**src/rtl/seq_pkg.sv**
```systemverilog
// Shared state encoding, colour codes and helpers for the player-reply checker.
package seq_pkg;

  localparam int unsigned N_DEF = 4;
  localparam int unsigned SW    = 3;

  localparam logic [SW-1:0] S_IDLE         = 3'd0;
  localparam logic [SW-1:0] S_WAIT_PRESS   = 3'd1;
  localparam logic [SW-1:0] S_WAIT_RELEASE = 3'd2;
  localparam logic [SW-1:0] S_DONE         = 3'd3;
  localparam logic [SW-1:0] S_ERR          = 3'd4;

  typedef enum logic [1:0] {
    GREEN  = 2'd0,
    RED    = 2'd1,
    YELLOW = 2'd2,
    BLUE   = 2'd3
  } colour_e;

  // True when exactly one bit of a 4-bit button vector is set.
  function automatic logic is_onehot4(input logic [3:0] v);
    return (v != 4'd0) && ((v & (v - 4'd1)) == 4'd0);
  endfunction

endpackage

```
**src/rtl/press_detect.sv**
```systemverilog
// Turns debounced button levels into single-cycle press events with a colour code.
module press_detect
  import seq_pkg::*;
(
  input  logic       clk,
  input  logic       rst_n,
  input  logic [3:0] btn,
  output logic       press_c,
  output logic [1:0] colour_c,
  output logic       released_c
);

  logic [3:0] btn_prev;

  // Previous button levels, so a press is only seen on the transition out of all-released.
  always_ff @(posedge clk or negedge rst_n) begin
    if (!rst_n) begin
      btn_prev <= '0;
    end else begin
      btn_prev <= btn;
    end
  end

  // Press qualification and colour decode; multi-hot patterns never qualify.
  always_comb begin
    press_c    = is_onehot4(btn) && (btn_prev == 4'd0);
    released_c = (btn == 4'd0);
    case (btn)
      4'b0010: colour_c = RED;
      4'b0100: colour_c = YELLOW;
      4'b1000: colour_c = BLUE;
      default: colour_c = GREEN;
    endcase
  end

endmodule

```
**src/rtl/seq_user_check.sv**
```systemverilog
// Checks the player's button sequence against the stored round and reports ok/error/timeout.
module seq_user_check
  import seq_pkg::*;
#(
  parameter int unsigned N   = N_DEF,
  parameter int unsigned TMO = 250000000
) (
  input  logic         clk_i,
  input  logic         r_i,
  input  logic         e_i,
  input  logic [N-1:0] round_i,
  input  logic [3:0]   btn_i,
  input  logic [1:0]   exp_i,
  output logic [N-1:0] addr_o,
  output logic [N:0]   sequsr_o,
  output logic         busy_o,
  output logic         ok_o,
  output logic         err_o,
  output logic         tmo_o
);

  localparam int unsigned TW  = $clog2(TMO);
  localparam int unsigned CW  = N + 1;
  localparam logic [TW-1:0] T_LAST = TW'(TMO - 1);

  logic [SW-1:0] state, state_d;
  logic          e_prev;
  logic [N-1:0]  round_q, round_d;
  logic [TW-1:0] timer, timer_d, timer_inc;
  logic [N-1:0]  addr_d;
  logic [CW-1:0] seq_d;
  logic          busy_d, ok_d, err_d, tmo_d;

  logic          press, released;
  logic [1:0]    colour;
  logic          match, last, timeout;

  press_detect u_press (
    .clk       (clk_i),
    .rst_n     (r_i),
    .btn       (btn_i),
    .press_c   (press),
    .colour_c  (colour),
    .released_c(released)
  );

  // State, counters, timer and registered response outputs.
  always_ff @(posedge clk_i or negedge r_i) begin
    if (!r_i) begin
      state    <= S_IDLE;
      e_prev   <= 1'b0;
      round_q  <= '0;
      timer    <= '0;
      addr_o   <= '0;
      sequsr_o <= '0;
      busy_o   <= 1'b0;
      ok_o     <= 1'b0;
      err_o    <= 1'b0;
      tmo_o    <= 1'b0;
    end else begin
      state    <= state_d;
      e_prev   <= e_i;
      round_q  <= round_d;
      timer    <= timer_d;
      addr_o   <= addr_d;
      sequsr_o <= seq_d;
      busy_o   <= busy_d;
      ok_o     <= ok_d;
      err_o    <= err_d;
      tmo_o    <= tmo_d;
    end
  end

  // Next-state and datapath decisions; press outranks timeout, abort outranks everything.
  always_comb begin
    state_d = state;
    round_d = round_q;
    timer_d = timer;
    addr_d  = addr_o;
    seq_d   = sequsr_o;
    ok_d    = 1'b0;
    err_d   = 1'b0;
    tmo_d   = 1'b0;

    timeout   = (timer == T_LAST);
    timer_inc = timeout ? timer : (timer + TW'(1));
    match     = (colour == exp_i);
    last      = (addr_o == round_q);

    case (state)
      S_IDLE: begin
        if (e_i && !e_prev) begin
          state_d = S_WAIT_PRESS;
          round_d = round_i;
          addr_d  = '0;
          seq_d   = '0;
          timer_d = '0;
        end
      end
      S_WAIT_PRESS: begin
        if (!e_i) begin
          state_d = S_IDLE;
        end else if (press && match && !last) begin
          addr_d  = addr_o + N'(1);
          seq_d   = sequsr_o + CW'(1);
          timer_d = '0;
          state_d = S_WAIT_RELEASE;
        end else if (press && match) begin
          seq_d   = sequsr_o + CW'(1);
          ok_d    = 1'b1;
          state_d = S_DONE;
        end else if (press) begin
          err_d   = 1'b1;
          state_d = S_ERR;
        end else if (timeout) begin
          err_d   = 1'b1;
          tmo_d   = 1'b1;
          state_d = S_ERR;
        end else begin
          timer_d = timer_inc;
        end
      end
      S_WAIT_RELEASE: begin
        if (!e_i) begin
          state_d = S_IDLE;
        end else if (timeout) begin
          err_d   = 1'b1;
          tmo_d   = 1'b1;
          state_d = S_ERR;
        end else begin
          timer_d = timer_inc;
          if (released) begin
            state_d = S_WAIT_PRESS;
          end
        end
      end
      S_DONE, S_ERR: begin
        if (released && !e_i) begin
          state_d = S_IDLE;
        end
      end
      default: begin
        state_d = S_IDLE;
      end
    endcase

    busy_d = (state_d == S_WAIT_PRESS) || (state_d == S_WAIT_RELEASE);
  end

endmodule

```
**config.mk**
```make
export PLATFORM = asap7
export DESIGN_NAME = seq_user_check
export DESIGN_NICKNAME = d
export VERILOG_FILES = /design/src/rtl/seq_pkg.sv /design/src/rtl/press_detect.sv /design/src/rtl/seq_user_check.sv
export SDC_FILE = /design/constraint.sdc
export NUM_CORES = 1
export LEC_CHECK = 0
export BUFFER_PORTS_ARGS = -buffer_cell BUFx2_ASAP7_75t_R
export CAP_MARGIN = 20
export CELL_PAD_IN_SITES_DETAIL_PLACEMENT = 0
export CELL_PAD_IN_SITES_GLOBAL_PLACEMENT = 1
export CORE_MARGIN = 1
export CORE_UTILIZATION = 51
export CORNER = TC
export CTS_BUF_LIST = BUFx4_ASAP7_75t_R
export DETAILED_ROUTE_END_ITERATION = 7
export PLACE_DENSITY = 0.85
export SLEW_MARGIN = 20
export SYNTH_ARGS = -nofsm -noshare
export SYNTH_HDL_FRONTEND = slang
export SYNTH_SLANG_ARGS = --single-unit
```
**constraint.sdc**
```tcl
# times in ps, capacitances in fF
create_clock -name clk_i -period 560 [get_ports clk_i]
set_input_delay 28 -clock clk_i [delete_from_list [all_inputs] [get_ports clk_i]]
set_output_delay 28 -clock clk_i [all_outputs]
set_load 2 [all_outputs]
```
==> impl_metrics.py, run 1 <==
metrics = {
    "status": {
        "status": "completed",
    },
    "route": {
        "viasPerCell": 6.46,
        "drtPass1Iterations": 2,
        "drc": 0,
        "post_drt_wl_per_cell_um": 1.58,
        "ant_nets": 0,
        "first_iter_violations": 110,
        "vias": 2887,
        "wl_um": 705,
    },
    "worst_setup_path": {
        "rrSetupSlack_ps": 55,
        "crit_required_ps": 603,
        "cp.arrival_ps": 548,
        "worstPathMaxFanout": 10,
        "critPathKind": "reg2reg",
        "startpoint": "timer[4]",
        "crit_path_end_kind": "flop",
        "cpMostUsedCell": "OR5x1",
        "path_delay_family": "simple AND/OR/NAND/NOR gates",
        "rr_startpoint": "timer[4]",
        "critPathBufInv": 0,
        "startpoint_type": "flop",
        "slowest_stage": "DFFASRHQNx1",
        "cpPeakStageDelay_ps": 80,
        "worstPathCellList": "OR5x1, OR5x1, OR5x1, OR5x1, OR5x1, XOR2x2, AND2x2",
    },
    "cts": {
        "cts_resized": 0,
        "cts_root_buffer": "BUFx4",
        "h-tree-depth": 2,
        "cts_buffers": 5,
        "clock_latency_ps": 59,
        "cts_sinks": 53,
        "cts_tree": "built",
        "path_clk_slew_ps": 29,
        "clockBufferDepth": 2,
    },
    "placed_design": {
        "io_buffers": 25,
        "hpwl_um": 501,
        "place_area_um2": 48.3,
        "gp_congestion": 0.522,
    },
    "hold_path": {
        "hp-start": "round_i[3]",
        "min_path_type": "in2reg",
    },
    "sta": {
        "worst-slew-pin-transition_ps": 184,
        "finClkSkew_ps": 4.21,
        "finalMaxSlewViolations": 0,
        "period_minus_slack_ps": 505,
        "maxSlewHeadroom_pct": 42.4,
        "fmax_mhz": 1980,
        "grt_setup_unrepaired": "no",
        "timing.final.hold_violations": 0,
        "min_period_over_period_pct": 90.2,
        "tns_ps": 0,
        "setup_violations": 0,
    },
    "floorplanning": {
        "die_h_um": 11.2,
        "rows": 33,
        "die_area_um2": 125,
        "coreArea_um2": 81.3,
        "start_util_pct": 52.9,
        "io_pins": 26,
        "die_w_um": 11.2,
    },
    "yosys": {
        "synth.yosys.seq_area_share_pct": 46.7,
        "synth_ff_type": "DFFASRHQNx1",
        "ys_top_cells_by_area": "DFFASRHQNx1 (47%), OAI21x1 (5.2%), XNOR2x2 (4.5%)",
        "avgSynthCellArea_um2": 0.150,
        "synth.most_common_cell": "DFFASRHQNx1",
        "synth_comb_area_leader": "simple AND/OR/NAND/NOR gates",
        "synth_fa_ha_area_share_pct": 0,
        "ys_types": 27,
        "synth-xor-area-share_pct": 7.08,
        "async_flop_share_pct": 100,
        "synth_top_cell_by_area": "DFFASRHQNx1",
        "synth_area_um2": 43.0,
        "syn_inst": 287,
        "ys_warn_count": 1,
        "synth_top_cell_area_share_pct": 46.7,
        "synthTopCellsByCount": "DFFASRHQNx1 (53), INVx1 (23), OAI21x1 (19), OR3x1 (18)",
        "synth_compound_area_share_pct": 15.8,
        "ys_ff_latch": 53,
        "synthSimpleGateAreaFrac_pct": 26.1,
    },
    "global_routing": {
        "first_global_vias": 2797,
        "grt_max_degree": 54,
        "track_usage_pct": 7.15,
        "grt_pass1_wl_mm": 1.18,
        "grt_overflow": 0,
    },
    "job": {
        "drv_cap": 0,
    },
    "layout": {
        "syn2layout_area_growth_pct": 17.9,
        "design_area_um2": 50.7,
        "drive_above_1_share_pct": 30.7,
        "utilization_pct": 62.4,
        "antenna_cells": 0,
        "nNetsFinal": 393,
        "n_fill_cell": 452,
    },
    "power": {
        "power_density_nw_per_um2": 4330,
        "peakVddDrop_mv": 1.49,
        "p_leak_nw": 34.3,
    },
}
## logic make-up (layout without fill, tap and decap cells)
group / count (synthesis) / after routing
XOR/XNOR: 19 / 19
buffers and inverters: 34 / 76
flip-flops: 53 / 53
other: 1 / 53
AND/OR/NAND/NOR: 118 / 118
AO/OA/AOI/OAI: 62 / 62
## flip-flops by register name, summed over array words and instances, names as in the netlist
signal            flops
busy_o                1
tmo_o                 1
addr_o                4
e_prev                1
state                 3
err_o                 1
round_q               4
u_press.btn_prev      4
timer                28
sequsr_o              5
ok_o                  1
## per-layer routing
metal	GRT usage [%]	vias up	routed length, um
M7	0	-	0
M6	0	0	0
M5	1.72	0	16
M4	2.24	17	55
M3	15.0	152	357
M2	15.9	1583	275
M1	-	1135	-
## final cells by class
type	count	area [um^2]	share of cell area (%)
multi-input cells	199	21.1	41.5
flip-flops and latches	53	20.1	39.6
repair buffers	45	3.65	7.19
tie cells	53	2.32	4.57
well taps	66	1.92	3.79
inverters	23	1.01	1.98
clock buffers	5	0.510	1.01
clock inverters	3	0.175	0.345
## cells in the final DEF, fill, tap and decap left out, drive strengths merged, types with 11 or more instances in the layout
| cell type | instances |
|---|---|
| INV | 26 |
| OAI21 | 19 |
| AO21 | 13 |
| TIEHI | 53 |
| AND3 | 15 |
| NOR2 | 16 |
| AND2 | 14 |
| NAND2 | 16 |
| OR3 | 18 |
| XNOR2 | 12 |
| BUF | 50 |
| OR5 | 11 |
| OA21 | 12 |
| DFFASRHQN | 53 |
## final timing paths
check / to / depth (start not counted)
setup / recovery: timer[25] / 7
hold / removal: round_q[3] / 3
setup reg to reg: timer[25] / 7
hold reg to reg: sequsr_o[3] / 1
max in group asynchronous: timer[21] / 4
min in group asynchronous: timer[17] / 4
## tightest hold or removal path: stages
cell and delay [ps]:
BUFx2 15, BUFx2 17, AO21x1 20
## timing repair
action | CTS | global route
setup buffers | 0 | 0
hold buffers | 14 | 3
endpoints found under the setup margin | 0 | 0
hold endpoints to repair | 12 | 12
## report_power, final
part           leakage (nW)  total (mW)  switching [mW]  internal, mW
registers              7.98       0.101          0.0142        0.0868
clock network         0.750      0.0527          0.0350        0.0177
logic                  25.6      0.0657          0.0322        0.0335
## per-stage QoR
step,setup slack (ps),hold slack (ps),power (mW),std cells
finish,54.9,2.20,0.219,447
global route,41.9,0.106,0.227,447
CTS,53.6,0.993,0.219,442
detailed placement,57.7,40.5,0.166,420
global placement,61.5,40.2,0.165,420
floorplan,87.8,6.84,0.153,339
No activity file was read; power rests on OpenSTA's default activity.
==> inputs of run 2 (changes only) <==
- clock period: 560 -> 545 ps (I/O delays scaled with it)
==> run 2 against run 1 <==
Against the previous run: non-clock buffer count did not move; sequential share of layout area rose by 0.16 points; global-route usage rose by 0.072 points; register-to-register slack barely moved; sequential cell count did not move; critical path type unchanged; largest power group unchanged; highest routed layer unchanged.
==> impl_metrics.py, run 2 (synthesis gave the netlist of run 1 again) <==
metrics = {
    "status": {
        "status": "completed",
    },
    "worst_setup_path": {
        "cp.arrival_ps": 531,
        "critPathKind": "reg2reg",
        "crit_required_ps": 587,
        "worstPathMaxFanout": 6,
        "startpoint_type": "flop",
        "crit_path_end_kind": "flop",
    },
    "global_routing": {
        "first_global_vias": 2627,
        "grt_pass1_wl_mm": 1.18,
        "grt_max_degree": 54,
        "track_usage_pct": 7.23,
        "grt_overflow": 0,
    },
    "cts": {
        "clock_latency_ps": 59,
        "path_clk_slew_ps": 29,
        "clockBufferDepth": 2,
        "cts_sinks": 53,
        "cts_root_buffer": "BUFx4",
        "h-tree-depth": 2,
        "cts_tree": "built",
        "cts_resized": 0,
        "cts_buffers": 5,
    },
    "layout": {
        "nNetsFinal": 393,
        "final_cell_mix": "DFFASRHQNx1 (53), TIEHIx1 (53), BUFx2 (42)",
        "regMostFlops": "timer",
        "largest_reg_flops": 28,
        "drive_above_1_share_pct": 30.7,
        "syn2layout_area_growth_pct": 17.4,
        "fin_cells": 447,
        "antenna_cells": 0,
        "reg_top3": "timer (28), sequsr_o (5)",
        "design_area_um2": 50.5,
    },
    "sta": {
        "timing.final.hold_violations": 0,
        "grt_setup_unrepaired": "no",
        "min_period_over_period_pct": 89.7,
        "maxSlewHeadroom_pct": 29.2,
        "fmax_mhz": 2040,
        "finClkSkew_ps": 4.39,
        "period_minus_slack_ps": 489,
        "setup_violations": 0,
        "worst-slew-pin-transition_ps": 227,
        "finalMaxSlewViolations": 0,
        "fin_ws_ps": 55.9,
        "tns_ps": 0,
    },
    "placed_design": {
        "post-place-ws_ps": 61.4,
        "dp_cells": 422,
        "hpwl_um": 506,
        "gp_congestion": 0.523,
        "place_area_um2": 48.5,
        "io_buffers": 25,
    },
    "floorplanning": {
        "die_area_um2": 125,
        "io_pins": 26,
        "die_w_um": 11.2,
        "start_util_pct": 52.9,
        "rows": 33,
        "coreArea_um2": 81.3,
        "die_h_um": 11.2,
    },
    "power": {
        "p_int_mw": 0.147,
        "p_switching_mw": 0.0825,
        "peakVddDrop_mv": 1.59,
        "switching_share_pct": 35.9,
        "pwr-share-clk_pct": 25.7,
        "pwr-share-comb_pct": 29.1,
        "p_leak_nw": 34.1,
        "seqPwrFrac_pct": 45.2,
        "power_density_nw_per_um2": 4540,
    },
    "route": {
        "ant_nets": 0,
        "drc": 0,
        "drtPass1Iterations": 4,
        "first_iter_violations": 101,
        "vias": 2914,
        "wl_um": 704,
        "post_drt_wl_per_cell_um": 1.57,
        "viasPerCell": 6.52,
    },
    "job": {
        "drv_cap": 0,
    },
    "hold_path": {
        "min_path_type": "in2reg",
    },
}
-- run 2: cell types whose count changed in the layout (fill, tap and decap cells not counted) --
cell / before / now
INVx4: 0 / 1
INVx2: 3 / 0
BUFx3: 1 / 3
BUFx12: 1 / 0
BUFx4: 5 / 7
BUFx12f: 1 / 0
-- run 2: worst max-delay path, stage by stage, from the launching register on --
cell	delay, ps
DFFASRHQNx1	80
OR5x1	56
OR5x1	65
OR5x1	70
OR5x1	66
BUFx3	31
OR5x1	50
XOR2x2	35
AND2x2	19
-- run 2: worst paths after layout --
path / start / end / slack, ps / cells after the start
max reg2reg: timer[4] / timer[20] / 56 / 8
min reg2reg: sequsr_o[3] / sequsr_o[3] / 56 / 1
min: round_i[0] / round_q[0] / 2 / 3
max: timer[4] / timer[20] / 56 / 8
min in group asynchronous: r_i / sequsr_o[4] / 11 / 1
max in group asynchronous: r_i / tmo_o / 491 / 1
-- run 2: area by class of cell --
cell class | instances | area (um^2)
Clock buffer | 7 | 0.714
Multi-Input combinational cell | 199 | 21.1
Tap cell | 66 | 1.92
Sequential cell | 53 | 20.1
Tie cell | 53 | 2.32
Clock inverter | 1 | 0.0875
Fill cell | 471 | 30.8
Timing Repair Buffer | 45 | 3.32
Inverter | 23 | 1.01
-- run 2: stage by stage --
stage                     power, mW  util [%]  hold slack (ps)
after floorplan               0.157         -             6.09
after global placement        0.170      59.6             39.5
after detailed placement      0.171      59.6             39.5
after CTS                     0.230      61.9            0.813
after global routing          0.238      62.1            0.140
final                         0.230      62.1             1.95
-- run 2: repair_timing --
item | in CTS | in global routing
setup buffers | 0 | 0
hold endpoints to repair | 12 | 3
hold buffers | 14 | 3
-- run 2: layer usage --
metal	vias to the layer above	share of wire, %	GRT usage (%)	wire length, um
M7	-	0	0	0
M6	0	0	0	0
M5	0	2.4	1.69	17
M4	19	7.4	2.31	52
M3	126	50	14.5	355
M2	1634	39	16.8	278
M1	1135	-	-	-
-- run 2: power groups by stage --
stage	combinational (mW)	clock [mW]	sequential [mW]
4_1_cts	0.0664	0.0602	0.104
3_3_place_gp	0.0642	0	0.106
2_1_floorplan	0.0525	0	0.104
5_1_grt	0.0700	0.0635	0.105
3_5_place_dp	0.0645	0	0.106
6_report	0.0667	0.0591	0.104
